<file path="src/rtl/uart_boot_loader.sv">
// -----------------------------------------------------------------------------
// uart_boot_loader
//
// Receives a program image over a UART line (8N1, LSB first) and writes it,
// one 32-bit word at a time, into an instruction memory port. The stream is a
// 4-byte little-endian length header N (in words) followed by N words, each
// sent as four little-endian bytes. When the final word is written, the
// pipeline reset is released. A zero length, a length above MAX_WORDS or a
// framing error parks the block in a sticky error state until rst_n.
//
// Parameters
//   CLKS_PER_BIT  clk cycles per UART bit (>= 4)
//   MAX_WORDS     largest accepted program length in 32-bit words
//
// Ports
//   clk         in   single clock, rising edge
//   rst_n       in   asynchronous active-low reset
//   rx          in   UART serial line, asynchronous to clk, idle high
//   we          out  [3:0] byte write enables, 4'b1111 for one cycle per word
//   addr        out  [31:0] word-aligned byte address of the write
//   di          out  [31:0] word being written
//   core_rst_n  out  pipeline reset, released once the load completes
//   busy        out  high while a load is in progress
//   err         out  sticky error flag
// -----------------------------------------------------------------------------
module uart_boot_loader #(
  parameter int CLKS_PER_BIT = 868,
  parameter int MAX_WORDS    = 4096
) (
  input  logic        clk,
  input  logic        rst_n,
  input  logic        rx,
  output logic [3:0]  we,
  output logic [31:0] addr,
  output logic [31:0] di,
  output logic        core_rst_n,
  output logic        busy,
  output logic        err
);

  // Bit-timing counter only ever holds values up to CLKS_PER_BIT-1.
  localparam int CNT_W = $clog2(CLKS_PER_BIT);
  // Word counter must be able to hold N == MAX_WORDS itself.
  localparam int WC_W  = $clog2(MAX_WORDS + 1);

  localparam logic [CNT_W-1:0] HALF_BIT = CNT_W'(CLKS_PER_BIT / 2);
  localparam logic [CNT_W-1:0] FULL_M1  = CNT_W'(CLKS_PER_BIT - 1);
  localparam logic [31:0]      MAX_LEN  = 32'(MAX_WORDS);

  typedef enum logic [1:0] {RX_IDLE, RX_START, RX_DATA, RX_STOP} rx_state_t;
  typedef enum logic [1:0] {L_LEN, L_DATA, L_DONE, L_ERR}        ld_state_t;

  // ---------------------------------------------------------------------------
  // Input synchronizer plus one delayed copy for falling-edge detection.
  // These reset to 1 (line idle) so release from reset never looks like a
  // start bit.
  // ---------------------------------------------------------------------------
  logic r_rx_meta;
  logic r_rx_sync;
  logic r_rx_prev;

  // NOTE: sequential state uses non-blocking assignments so every flop samples
  // the pre-edge value of its inputs, independent of statement order.
  always_ff @(posedge clk or negedge rst_n) begin
    if (!rst_n) begin
      r_rx_meta <= 1'b1;
      r_rx_sync <= 1'b1;
      r_rx_prev <= 1'b1;
    end else begin
      r_rx_meta <= rx;
      r_rx_sync <= r_rx_meta;
      r_rx_prev <= r_rx_sync;
    end
  end

  // ---------------------------------------------------------------------------
  // Receiver FSM
  // ---------------------------------------------------------------------------
  rx_state_t        r_rx_state;
  logic [CNT_W-1:0] r_bit_cnt;
  logic [2:0]       r_bit_idx;
  logic [7:0]       r_shift;
  logic             r_byte_valid;
  logic             r_frame_err;

  rx_state_t        w_rx_state_nx;
  logic [CNT_W-1:0] w_bit_cnt_nx;
  logic [2:0]       w_bit_idx_nx;
  logic [7:0]       w_shift_nx;
  logic             w_byte_valid_nx;
  logic             w_frame_err_nx;
  logic             w_start_ok;
  logic             w_sample;

  // The counter runs down to zero; the cycle it reads zero is the sample point.
  assign w_sample = (r_bit_cnt == '0);

  // NOTE: every output of a combinational block gets a default first, so no
  // path through the case statement can leave a value unassigned (no latch).
  always_comb begin
    w_rx_state_nx   = r_rx_state;
    w_bit_cnt_nx    = r_bit_cnt;
    w_bit_idx_nx    = r_bit_idx;
    w_shift_nx      = r_shift;
    w_byte_valid_nx = 1'b0;
    w_frame_err_nx  = 1'b0;
    w_start_ok      = 1'b0;

    case (r_rx_state)
      RX_IDLE: begin
        if (r_rx_prev && !r_rx_sync) begin
          w_rx_state_nx = RX_START;
          w_bit_cnt_nx  = HALF_BIT;
        end
      end

      RX_START: begin
        if (w_sample) begin
          if (!r_rx_sync) begin
            w_rx_state_nx = RX_DATA;
            w_bit_cnt_nx  = FULL_M1;
            w_bit_idx_nx  = 3'd0;
            w_start_ok    = 1'b1;
          end else begin
            // Line back high at mid-bit: a glitch, not a start bit.
            w_rx_state_nx = RX_IDLE;
          end
        end else begin
          w_bit_cnt_nx = r_bit_cnt - CNT_W'(1);
        end
      end

      RX_DATA: begin
        if (w_sample) begin
          w_shift_nx   = {r_rx_sync, r_shift[7:1]};
          w_bit_cnt_nx = FULL_M1;
          if (r_bit_idx == 3'd7) begin
            w_rx_state_nx = RX_STOP;
          end else begin
            w_bit_idx_nx = r_bit_idx + 3'd1;
          end
        end else begin
          w_bit_cnt_nx = r_bit_cnt - CNT_W'(1);
        end
      end

      RX_STOP: begin
        if (w_sample) begin
          if (r_rx_sync) begin
            w_byte_valid_nx = 1'b1;
          end else begin
            w_frame_err_nx = 1'b1;
          end
          w_rx_state_nx = RX_IDLE;
        end else begin
          w_bit_cnt_nx = r_bit_cnt - CNT_W'(1);
        end
      end

      default: w_rx_state_nx = RX_IDLE;
    endcase
  end

  always_ff @(posedge clk or negedge rst_n) begin
    if (!rst_n) begin
      r_rx_state   <= RX_IDLE;
      r_bit_cnt    <= '0;
      r_bit_idx    <= '0;
      r_shift      <= '0;
      r_byte_valid <= 1'b0;
      r_frame_err  <= 1'b0;
    end else begin
      r_rx_state   <= w_rx_state_nx;
      r_bit_cnt    <= w_bit_cnt_nx;
      r_bit_idx    <= w_bit_idx_nx;
      r_shift      <= w_shift_nx;
      r_byte_valid <= w_byte_valid_nx;
      r_frame_err  <= w_frame_err_nx;
    end
  end

  // ---------------------------------------------------------------------------
  // Loader FSM
  // ---------------------------------------------------------------------------
  ld_state_t       r_ld_state;
  logic [1:0]      r_byte_idx;
  logic [31:0]     r_word;
  logic [WC_W-1:0] r_len;
  logic [WC_W-1:0] r_word_cnt;
  logic [3:0]      r_we;
  logic [31:0]     r_addr;
  logic [31:0]     r_di;
  logic            r_busy;

  ld_state_t       w_ld_state_nx;
  logic [1:0]      w_byte_idx_nx;
  logic [31:0]     w_word_nx;
  logic [WC_W-1:0] w_len_nx;
  logic [WC_W-1:0] w_word_cnt_nx;
  logic [3:0]      w_we_nx;
  logic [31:0]     w_addr_nx;
  logic [31:0]     w_di_nx;
  logic            w_busy_nx;
  logic [31:0]     w_full_word;

  // Bytes shift in from the top, so after four bytes byte 0 sits in [7:0].
  // On the fourth byte this is the complete little-endian word.
  assign w_full_word = {r_shift, r_word[31:8]};

  always_comb begin
    w_ld_state_nx = r_ld_state;
    w_byte_idx_nx = r_byte_idx;
    w_word_nx     = r_word;
    w_len_nx      = r_len;
    w_word_cnt_nx = r_word_cnt;
    w_we_nx       = 4'b0000;
    w_addr_nx     = r_addr;
    w_di_nx       = r_di;
    w_busy_nx     = r_busy;

    case (r_ld_state)
      L_LEN: begin
        if (w_start_ok) begin
          w_busy_nx = 1'b1;
        end
        if (r_frame_err) begin
          w_ld_state_nx = L_ERR;
          w_busy_nx     = 1'b0;
        end else if (r_byte_valid) begin
          w_word_nx     = w_full_word;
          w_byte_idx_nx = r_byte_idx + 2'd1;
          if (r_byte_idx == 2'd3) begin
            if ((w_full_word == 32'd0) || (w_full_word > MAX_LEN)) begin
              w_ld_state_nx = L_ERR;
              w_busy_nx     = 1'b0;
            end else begin
              w_len_nx      = w_full_word[WC_W-1:0];
              w_word_cnt_nx = '0;
              w_ld_state_nx = L_DATA;
            end
          end
        end
      end

      L_DATA: begin
        // r_we is set in the write cycle and r_word_cnt has already advanced,
        // so finishing here releases core_rst_n in the cycle after the pulse.
        if ((r_we != 4'b0000) && (r_word_cnt == r_len)) begin
          w_ld_state_nx = L_DONE;
          w_busy_nx     = 1'b0;
        end else if (r_frame_err) begin
          w_ld_state_nx = L_ERR;
          w_busy_nx     = 1'b0;
        end else if (r_byte_valid) begin
          w_word_nx     = w_full_word;
          w_byte_idx_nx = r_byte_idx + 2'd1;
          if (r_byte_idx == 2'd3) begin
            w_we_nx       = 4'b1111;
            w_addr_nx     = 32'({r_word_cnt, 2'b00});
            w_di_nx       = w_full_word;
            w_word_cnt_nx = r_word_cnt + WC_W'(1);
          end
        end
      end

      // Both terminal: bytes keep arriving from the receiver but change nothing.
      L_DONE, L_ERR: begin
        w_busy_nx = 1'b0;
      end

      default: w_ld_state_nx = L_ERR;
    endcase
  end

  always_ff @(posedge clk or negedge rst_n) begin
    if (!rst_n) begin
      r_ld_state <= L_LEN;
      r_byte_idx <= '0;
      r_word     <= '0;
      r_len      <= '0;
      r_word_cnt <= '0;
      r_we       <= 4'b0000;
      r_addr     <= '0;
      r_di       <= '0;
      r_busy     <= 1'b0;
    end else begin
      r_ld_state <= w_ld_state_nx;
      r_byte_idx <= w_byte_idx_nx;
      r_word     <= w_word_nx;
      r_len      <= w_len_nx;
      r_word_cnt <= w_word_cnt_nx;
      r_we       <= w_we_nx;
      r_addr     <= w_addr_nx;
      r_di       <= w_di_nx;
      r_busy     <= w_busy_nx;
    end
  end

  assign we         = r_we;
  assign addr       = r_addr;
  assign di         = r_di;
  assign busy       = r_busy;
  assign core_rst_n = (r_ld_state == L_DONE);
  assign err        = (r_ld_state == L_ERR);

endmodule

</file>
<file path="config.mk">
export PLATFORM = asap7
export DESIGN_NAME = uart_boot_loader
export DESIGN_NICKNAME = d
export VERILOG_FILES = /design/src/rtl/uart_boot_loader.sv
export SDC_FILE = /design/constraint.sdc
export NUM_CORES = 1
export LEC_CHECK = 0
export BUFFER_PORTS_ARGS = -buffer_cell BUFx2_ASAP7_75t_R
export CAP_MARGIN = 20
export CORE_ASPECT_RATIO = 0.5
export CORE_MARGIN = 1.2
export CORE_UTILIZATION = 31
export CORNER = BC
export CTS_BUF_LIST = BUFx4_ASAP7_75t_R BUFx8_ASAP7_75t_R BUFx16f_ASAP7_75t_R
export CTS_CLUSTER_DIAMETER = 8
export DETAILED_ROUTE_END_ITERATION = 8
export PLACE_DENSITY = 0.5
export SYNTH_ARGS = -nofsm -noshare
export SYNTH_HDL_FRONTEND = slang
export SYNTH_SLANG_ARGS = --single-unit
</file>
<file path="constraint.sdc">
# times in ps, capacitances in fF
create_clock -name clk -period 280 [get_ports clk]
set_input_delay 56 -clock clk [delete_from_list [all_inputs] [get_ports clk]]
set_output_delay 56 -clock clk [all_outputs]
set_load 1 [all_outputs]
</file>
==> results.sh, run 1 <==
export IMPL_track_usage=0.0603
export IMPL_worst_path_most_repeated_cell="OR4x1"
export IMPL_status="complete, no violations"
export IMPL_r2r_start="r_word_cnt[11]$_DFFE_PN0P_"
export IMPL_clock_latency_ps=64
export IMPL_worstPathMaxFanout=24
export IMPL_worst_setup_path_end_kind="flop"
export IMPL_vias=6503
export IMPL_row_count=45
export IMPL_routedWlPerCell_um=2.09
export IMPL_grt_max_degree=53
export IMPL_min_from="rx"
export IMPL_ys_top_cells_by_area="DFFASRHQNx1 50%, NAND2x1 6.8%, OA21x2 6.4%, AND3x1 4.8%, AOI21x1 4.4%"
export IMPL_intPower_w=0.00114
export IMPL_area_growth_syn_to_layout_pct=17.9
export IMPL_cts_tree="built"
export IMPL_critPathTopFamily="simple AND/OR/NAND/NOR gates"
export IMPL_routed_wl_m3_um=941
export IMPL_post_route_period_util=0.929
export IMPL_required_ps=322
export IMPL_num_antenna_cells=0
export IMPL_clk_path_buf_depth=2
export IMPL_crit_chain="INVx3 -> AO222x2 -> OR4x1 -> OR4x1 -> BUFx6f -> AND3x1 -> XNOR2x2"
export IMPL_yosysSeqAreaShare=0.503
export IMPL_dp_cells=919
export IMPL_hp_class="in2reg"
export IMPL_dr_pass1_iters=3
export IMPL_power_switching_w=0.000468
export IMPL_viasPerCell=6.83
export IMPL_core_area_um2=303
export IMPL_ir_worst_vdd_v=0.00612
export IMPL_place_gp_congestion=0.539
export IMPL_critPathLaunchType="flop"
export IMPL_cp_num_buf_inv=2
export IMPL_port_buffers=54
export IMPL_worstSetupPathType="reg2reg"
export IMPL_crit_arrival_ps=302
export IMPL_path_clk_slew_ps=9
export IMPL_ys_ff_latch=129
export IMPL_p_seq_frac=0.286
export IMPL_grt_overflow_total=0
export IMPL_first_global_vias=5830
export IMPL_critPathMaxStageDelay_ps=62
export IMPL_synth_top_cell_by_area="DFFASRHQNx1"
export IMPL_htree_levels=4
export IMPL_async_flop_share=1.00
export IMPL_floorplan_initialDensity=0.320
export IMPL_tightest_slew_ps=177
export IMPL_relSlewSlack=0.446
export IMPL_antenna_left=0
export IMPL_ioPinCount=74
export IMPL_syn_instance_count=656
export IMPL_clkPwrFrac=0.607
export IMPL_root_buffer="BUFx8"
export IMPL_cts_sinks=129
export IMPL_die_height_um=14.9
export IMPL_critical_path_slowest_cell="DFFASRHQNx1"
export IMPL_fin_crit_ps=260
export IMPL_comb_power_share=0.106
export IMPL_first_iter_violations=158
export IMPL_m2_length_um=854
export IMPL_power_leakage_nw=62.9
export IMPL_fillCellCount=1515
export IMPL_finalHoldViolations=0
export IMPL_die_w_um=27.4
export IMPL_fmax_ghz=3.85
export IMPL_max_cap_violations=0
export IMPL_stdcell_count=952
export IMPL_top_layer_used="M5"
export IMPL_synth_top_area_frac=0.503
export IMPL_ys_warn_count=1
export IMPL_p_total_w=0.00161
export IMPL_dr_wl_m4_um=133
export IMPL_setup_tns_final_ps=0
export IMPL_postSynthAreaPerCell_um2=0.148
export IMPL_rsz0062_at_grt="false"
export IMPL_die_area_um2=409
export IMPL_slew_violations=0
export IMPL_ys_flop_type="DFFASRHQNx1"
export IMPL_cellPowerDensity_nw_per_um2=14000
export IMPL_dpl_hpwl_um=1450
export IMPL_grt_pass1_wl_um=3130
export IMPL_final_core_util=0.378
export IMPL_yosys_cell_types_count=43
export IMPL_cts_buffers=17
export IMPL_drcViolationCount=0
export IMPL_fin_nets=852
export IMPL_crit_path_start="r_word_cnt[11]$_DFFE_PN0P_"
export IMPL_whs_ps=8.35
export IMPL_layout_drive_gt1_share=0.259
export IMPL_synthesis_area_um2=97.1
export IMPL_ctsResizeCount=0
export IMPL_swShare=0.292
export IMPL_setup_viol=0
export IMPL_fin_worst_skew_ps=9.47
export IMPL_wl_um=1990
[metal layers]
metal | GRT usage | vias to the layer above
M1 | - | 2410
M2 | 0.142 | 3767
M3 | 0.112 | 252
M4 | 0.0228 | 74
M5 | 0.0182 | 0
M6 | 0 | 0
M7 | 0 | -
[final timing paths]
path,endpoint,slack (ps),depth (start not counted)
max in group asynchronous,r_ld_state[0]$_DFFE_PN0P_,162,2
setup reg to reg,r_byte_idx[1]$_DFFE_PN0P_,20,7
hold reg to reg,r_rx_sync$_DFF_PN1_,28,1
min in group asynchronous,addr[13]$_DFFE_PN0P_,13,1
setup / recovery,r_byte_idx[1]$_DFFE_PN0P_,20,7
hold / removal,r_rx_meta$_DFF_PN1_,8,2
[synthesized netlist by cell type, drive strengths merged (2+ instances only)]
| master | instances |
|---|---|
| OA31 | 2 |
| AOI211 | 2 |
| BUF | 57 |
| XOR2 | 6 |
| AOI221 | 2 |
| DFFASRHQN | 129 |
| OR4 | 7 |
| AO22 | 6 |
| OA21 | 61 |
| AO32 | 3 |
| XNOR2 | 2 |
| NOR2 | 9 |
| OA211 | 8 |
| OR2 | 4 |
| AO221 | 11 |
| AOI21 | 37 |
| AND3 | 54 |
| INV | 99 |
| OAI21 | 7 |
| AND5 | 3 |
| AO21 | 18 |
| NAND2 | 76 |
| AOI22 | 9 |
| AND2 | 15 |
| AND4 | 11 |
| OR5 | 2 |
| OR3 | 8 |
[power by group through the flow]
stage | clock, W | sequential (W) | combinational, W
2_1_floorplan | 0 | 0.000457 | 0.000161
3_3_place_gp | 0 | 0.000468 | 0.000169
3_5_place_dp | 0 | 0.000468 | 0.000169
4_1_cts | 0.000986 | 0.000460 | 0.000171
5_1_grt | 0.00102 | 0.000462 | 0.000181
6_report | 0.000976 | 0.000460 | 0.000170
[layout make-up]
cell class	instances	area [um^2]	share of cell area
tie	148	6.47	0.0565
timing repair buffer	85	6.77	0.0591
tap	90	2.62	0.0229
clock buffer	23	6.21	0.0542
clock inverter	9	0.671	0.00586
sequential	129	48.9	0.427
multi-input combinational	369	38.5	0.336
inverter	99	4.40	0.0385
[state kept, by name (all words and copies together), names as in the netlist]
signal / cells
r_len: 13
r_frame_err: 1
r_rx_state: 2
r_ld_state: 2
r_byte_idx: 2
r_rx_sync: 1
busy: 1
r_rx_prev: 1
we: 1
r_word: 24
di: 32
r_bit_idx: 3
r_byte_valid: 1
r_word_cnt: 13
r_shift: 8
r_bit_cnt: 10
addr: 13
r_rx_meta: 1
[per-stage QoR]
step,worst slack [ps],cell area [um^2]
2_1_floorplan,50.6,104
3_3_place_gp,30.9,108
3_5_place_dp,30.9,108
6_report,20.0,115
4_1_cts,22.6,115
5_1_grt,16.2,115
[logic make-up (layout without fill, tap and decap cells)]
kind of cell	Yosys count	count (layout)	synth area share
compound gates	171	171	0.206
xor+xnor	8	8	0.0134
buf+inv	156	216	0.0997
flops	129	129	0.503
other cells	2	148	0.000901
simple gates	190	190	0.177
[layout by cell type, fill, tap and decap left out, types with 15 or more instances in the layout]
master and count:
AND2x2 15, AND3x1 53, AO21x1 18, AOI21x1 37, BUFx16f 16, BUFx2 54, BUFx3 29, DFFASRHQNx1 129
INVx1 96, NAND2x1 75, OA21x2 61, TIEHIx1 129, TIELOx1 19
[repair_timing]
action / CTS / global route
hold buffers: 1 / 0
hold endpoints to repair: 1 / 0
setup buffers: 0 / 0
Note: power is estimated with default switching activity, not from simulation.
==> inputs of run 2 (changes only) <==
- REMOVE_ABC_BUFFERS: unset -> 1
- SKIP_CTS_REPAIR_TIMING: unset -> 1
==> run 2 against run 1 <==
Sequential share of layout area grew 0.098 points; largest cell class unchanged; routed wire length is 0.81% lower; global-route usage barely moved; design area down 0.23%; clock skew fell by 4.5 ps.
==> results.sh, run 2 (same netlist as run 1, synthesis figures left out) <==
export IMPL_cts_buffers=17
export IMPL_viasPerCell=6.76
export IMPL_layout_common_cells="129 x DFFASRHQNx1, 129 x TIEHIx1, 96 x INVx1, 75 x NAND2x1, 61 x OA21x2"
export IMPL_cellPowerDensity_nw_per_um2=14000
export IMPL_worstSetupPathType="reg2reg"
export IMPL_worst_setup_path_end_kind="flop"
export IMPL_dp_cells=912
export IMPL_vias=6387
export IMPL_slew_violations=0
export IMPL_path_clk_slew_ps=9
export IMPL_setup_viol=0
export IMPL_die_w_um=27.4
export IMPL_post_place_ws_ps=24.7
export IMPL_reg2regPathDepth=8
export IMPL_crit_chain="INVx1 -> OA222x2 -> AND4x1 -> AO31x2 -> INVx2 -> BUFx6f -> NAND2x1 -> OA21x2"
export IMPL_rsz0062_at_grt="false"
export IMPL_ioPinCount=74
export IMPL_num_antenna_cells=0
export IMPL_worst_r2r_setup_slack_ps=13
export IMPL_routedWlPerCell_um=2.09
export IMPL_r2r_end="di[27]$_DFFE_PN0P_"
export IMPL_place_gp_congestion=0.542
export IMPL_port_buffers=54
export IMPL_stdcell_count=945
export IMPL_htree_levels=4
export IMPL_whs_path_depth=2
export IMPL_core_area_um2=303
export IMPL_cts_sinks=129
export IMPL_wl_um=1970
export IMPL_die_height_um=14.9
export IMPL_first_iter_violations=233
export IMPL_dpl_hpwl_um=1380
export IMPL_clk_path_buf_depth=2
export IMPL_tightest_slew_ps=111
export IMPL_worst_hold_path_endpoint="r_rx_meta$_DFF_PN1_"
export IMPL_layout_drive_gt1_share=0.253
export IMPL_fin_worst_skew_ps=4.99
export IMPL_post_route_period_util=0.954
export IMPL_r2r_start="r_word_cnt[5]$_DFFE_PN0P_"
export IMPL_crit_arrival_ps=310
export IMPL_largest_reg_flops=32
export IMPL_clock_latency_ps=60
export IMPL_status="complete, no violations"
export IMPL_antenna_left=0
export IMPL_fmax_ghz=3.74
export IMPL_critPathLaunchType="flop"
export IMPL_dr_pass1_iters=4
export IMPL_cts_tree="built"
export IMPL_floorplan_initialDensity=0.320
export IMPL_die_area_um2=409
export IMPL_row_count=45
export IMPL_min_from="rx"
export IMPL_finalHoldViolations=0
export IMPL_finalWorstSetupSlack_ps=13.0
export IMPL_worstPathMaxFanout=39
export IMPL_fin_crit_ps=267
export IMPL_root_buffer="BUFx8"
export IMPL_grt_overflow_total=0
export IMPL_crit_path_start="r_word_cnt[5]$_DFFE_PN0P_"
export IMPL_drcViolationCount=0
export IMPL_fin_nets=845
export IMPL_grt_pass1_wl_um=3170
export IMPL_grt_max_degree=51
export IMPL_required_ps=323
export IMPL_max_cap_violations=0
export IMPL_track_usage=0.0603
export IMPL_power_leakage_nw=62.4
export IMPL_relSlewSlack=0.653
export IMPL_first_global_vias=5977
export IMPL_critPathMaxStageDelay_ps=51
export IMPL_area_growth_syn_to_layout_pct=17.6
export IMPL_ir_worst_vdd_v=0.00544
export IMPL_critical_path_slowest_cell="DFFASRHQNx1"
export IMPL_hp_class="in2reg"
==> run 2: cell count changes in the layout (fill, tap and decap cells not counted) <==
cell | previous run | this run
BUFx24 | 0 | 1
BUFx6f | 2 | 3
INVx5 | 1 | 0
INVx4 | 3 | 5
BUFx3 | 29 | 20
INVx2 | 5 | 4
BUFx8 | 5 | 4
BUFx4 | 2 | 3
==> run 2: critical path: cells and delay by family, from the launching register on <==
kind                   cells  cell delay (ps)
DFF                        1               51
and+or+nand+nor            2               46
buffers and inverters      3               56
AOI/OAI and AO/OA          3               71
==> run 2: final cells by class <==
type | instances | area (um^2)
Tap cell | 90 | 2.62
Inverter | 99 | 4.40
Tie cell | 148 | 6.47
Multi-Input combinational cell | 369 | 38.5
Clock inverter | 9 | 0.685
Timing Repair Buffer | 78 | 6.56
Sequential cell | 129 | 48.9
Fill cell | 1480 | 189
Clock buffer | 23 | 6.14
==> run 2: metal layers <==
| layer | global-route usage | wire length, um |
|---|---|---|
| M6 | 0 | 0 |
| M5 | 0.0208 | 71 |
| M7 | 0 | 0 |
| M2 | 0.141 | 853 |
| M4 | 0.0203 | 107 |
| M3 | 0.113 | 939 |
==> run 2: how the worst max path moves through the flow <==
stage | to | cells after the start | slack, ps
floorplan | r_word_cnt[11]$_DFFE_PN0P_ | 7 | -143
global placement | r_word[30]$_DFFE_PN0P_ | 7 | 29
detailed placement | r_word[28]$_DFFE_PN0P_ | 7 | 25
CTS | r_word[28]$_DFFE_PN0P_ | 7 | 21
global route | di[23]$_DFFE_PN0P_ | 8 | 8
finish | di[27]$_DFFE_PN0P_ | 8 | 13
==> run 2: stage by stage <==
stage | area (um^2) | setup TNS (ps) | utilization | hold slack, ps | total power [W]
global route | 114 | 0 | 0.377 | 3.40 | 0.00166
CTS | 114 | 0 | 0.377 | -8.13 | 0.00162
detailed placement | 107 | 0 | 0.354 | 34.0 | 0.000640
finish | 114 | 0 | 0.377 | 7.19 | 0.00160
floorplan | 98.2 | -8234 | - | 30.2 | 0.000605
global placement | 107 | 0 | 0.354 | 34.4 | 0.000638
==> run 2: power breakdown <==
part / total, W / internal, W / switching, W
Clock: 0.000970 / 0.000631 / 0.000339
Combinational: 0.000172 / 0.0000705 / 0.000101
Sequential: 0.000461 / 0.000428 / 0.0000327
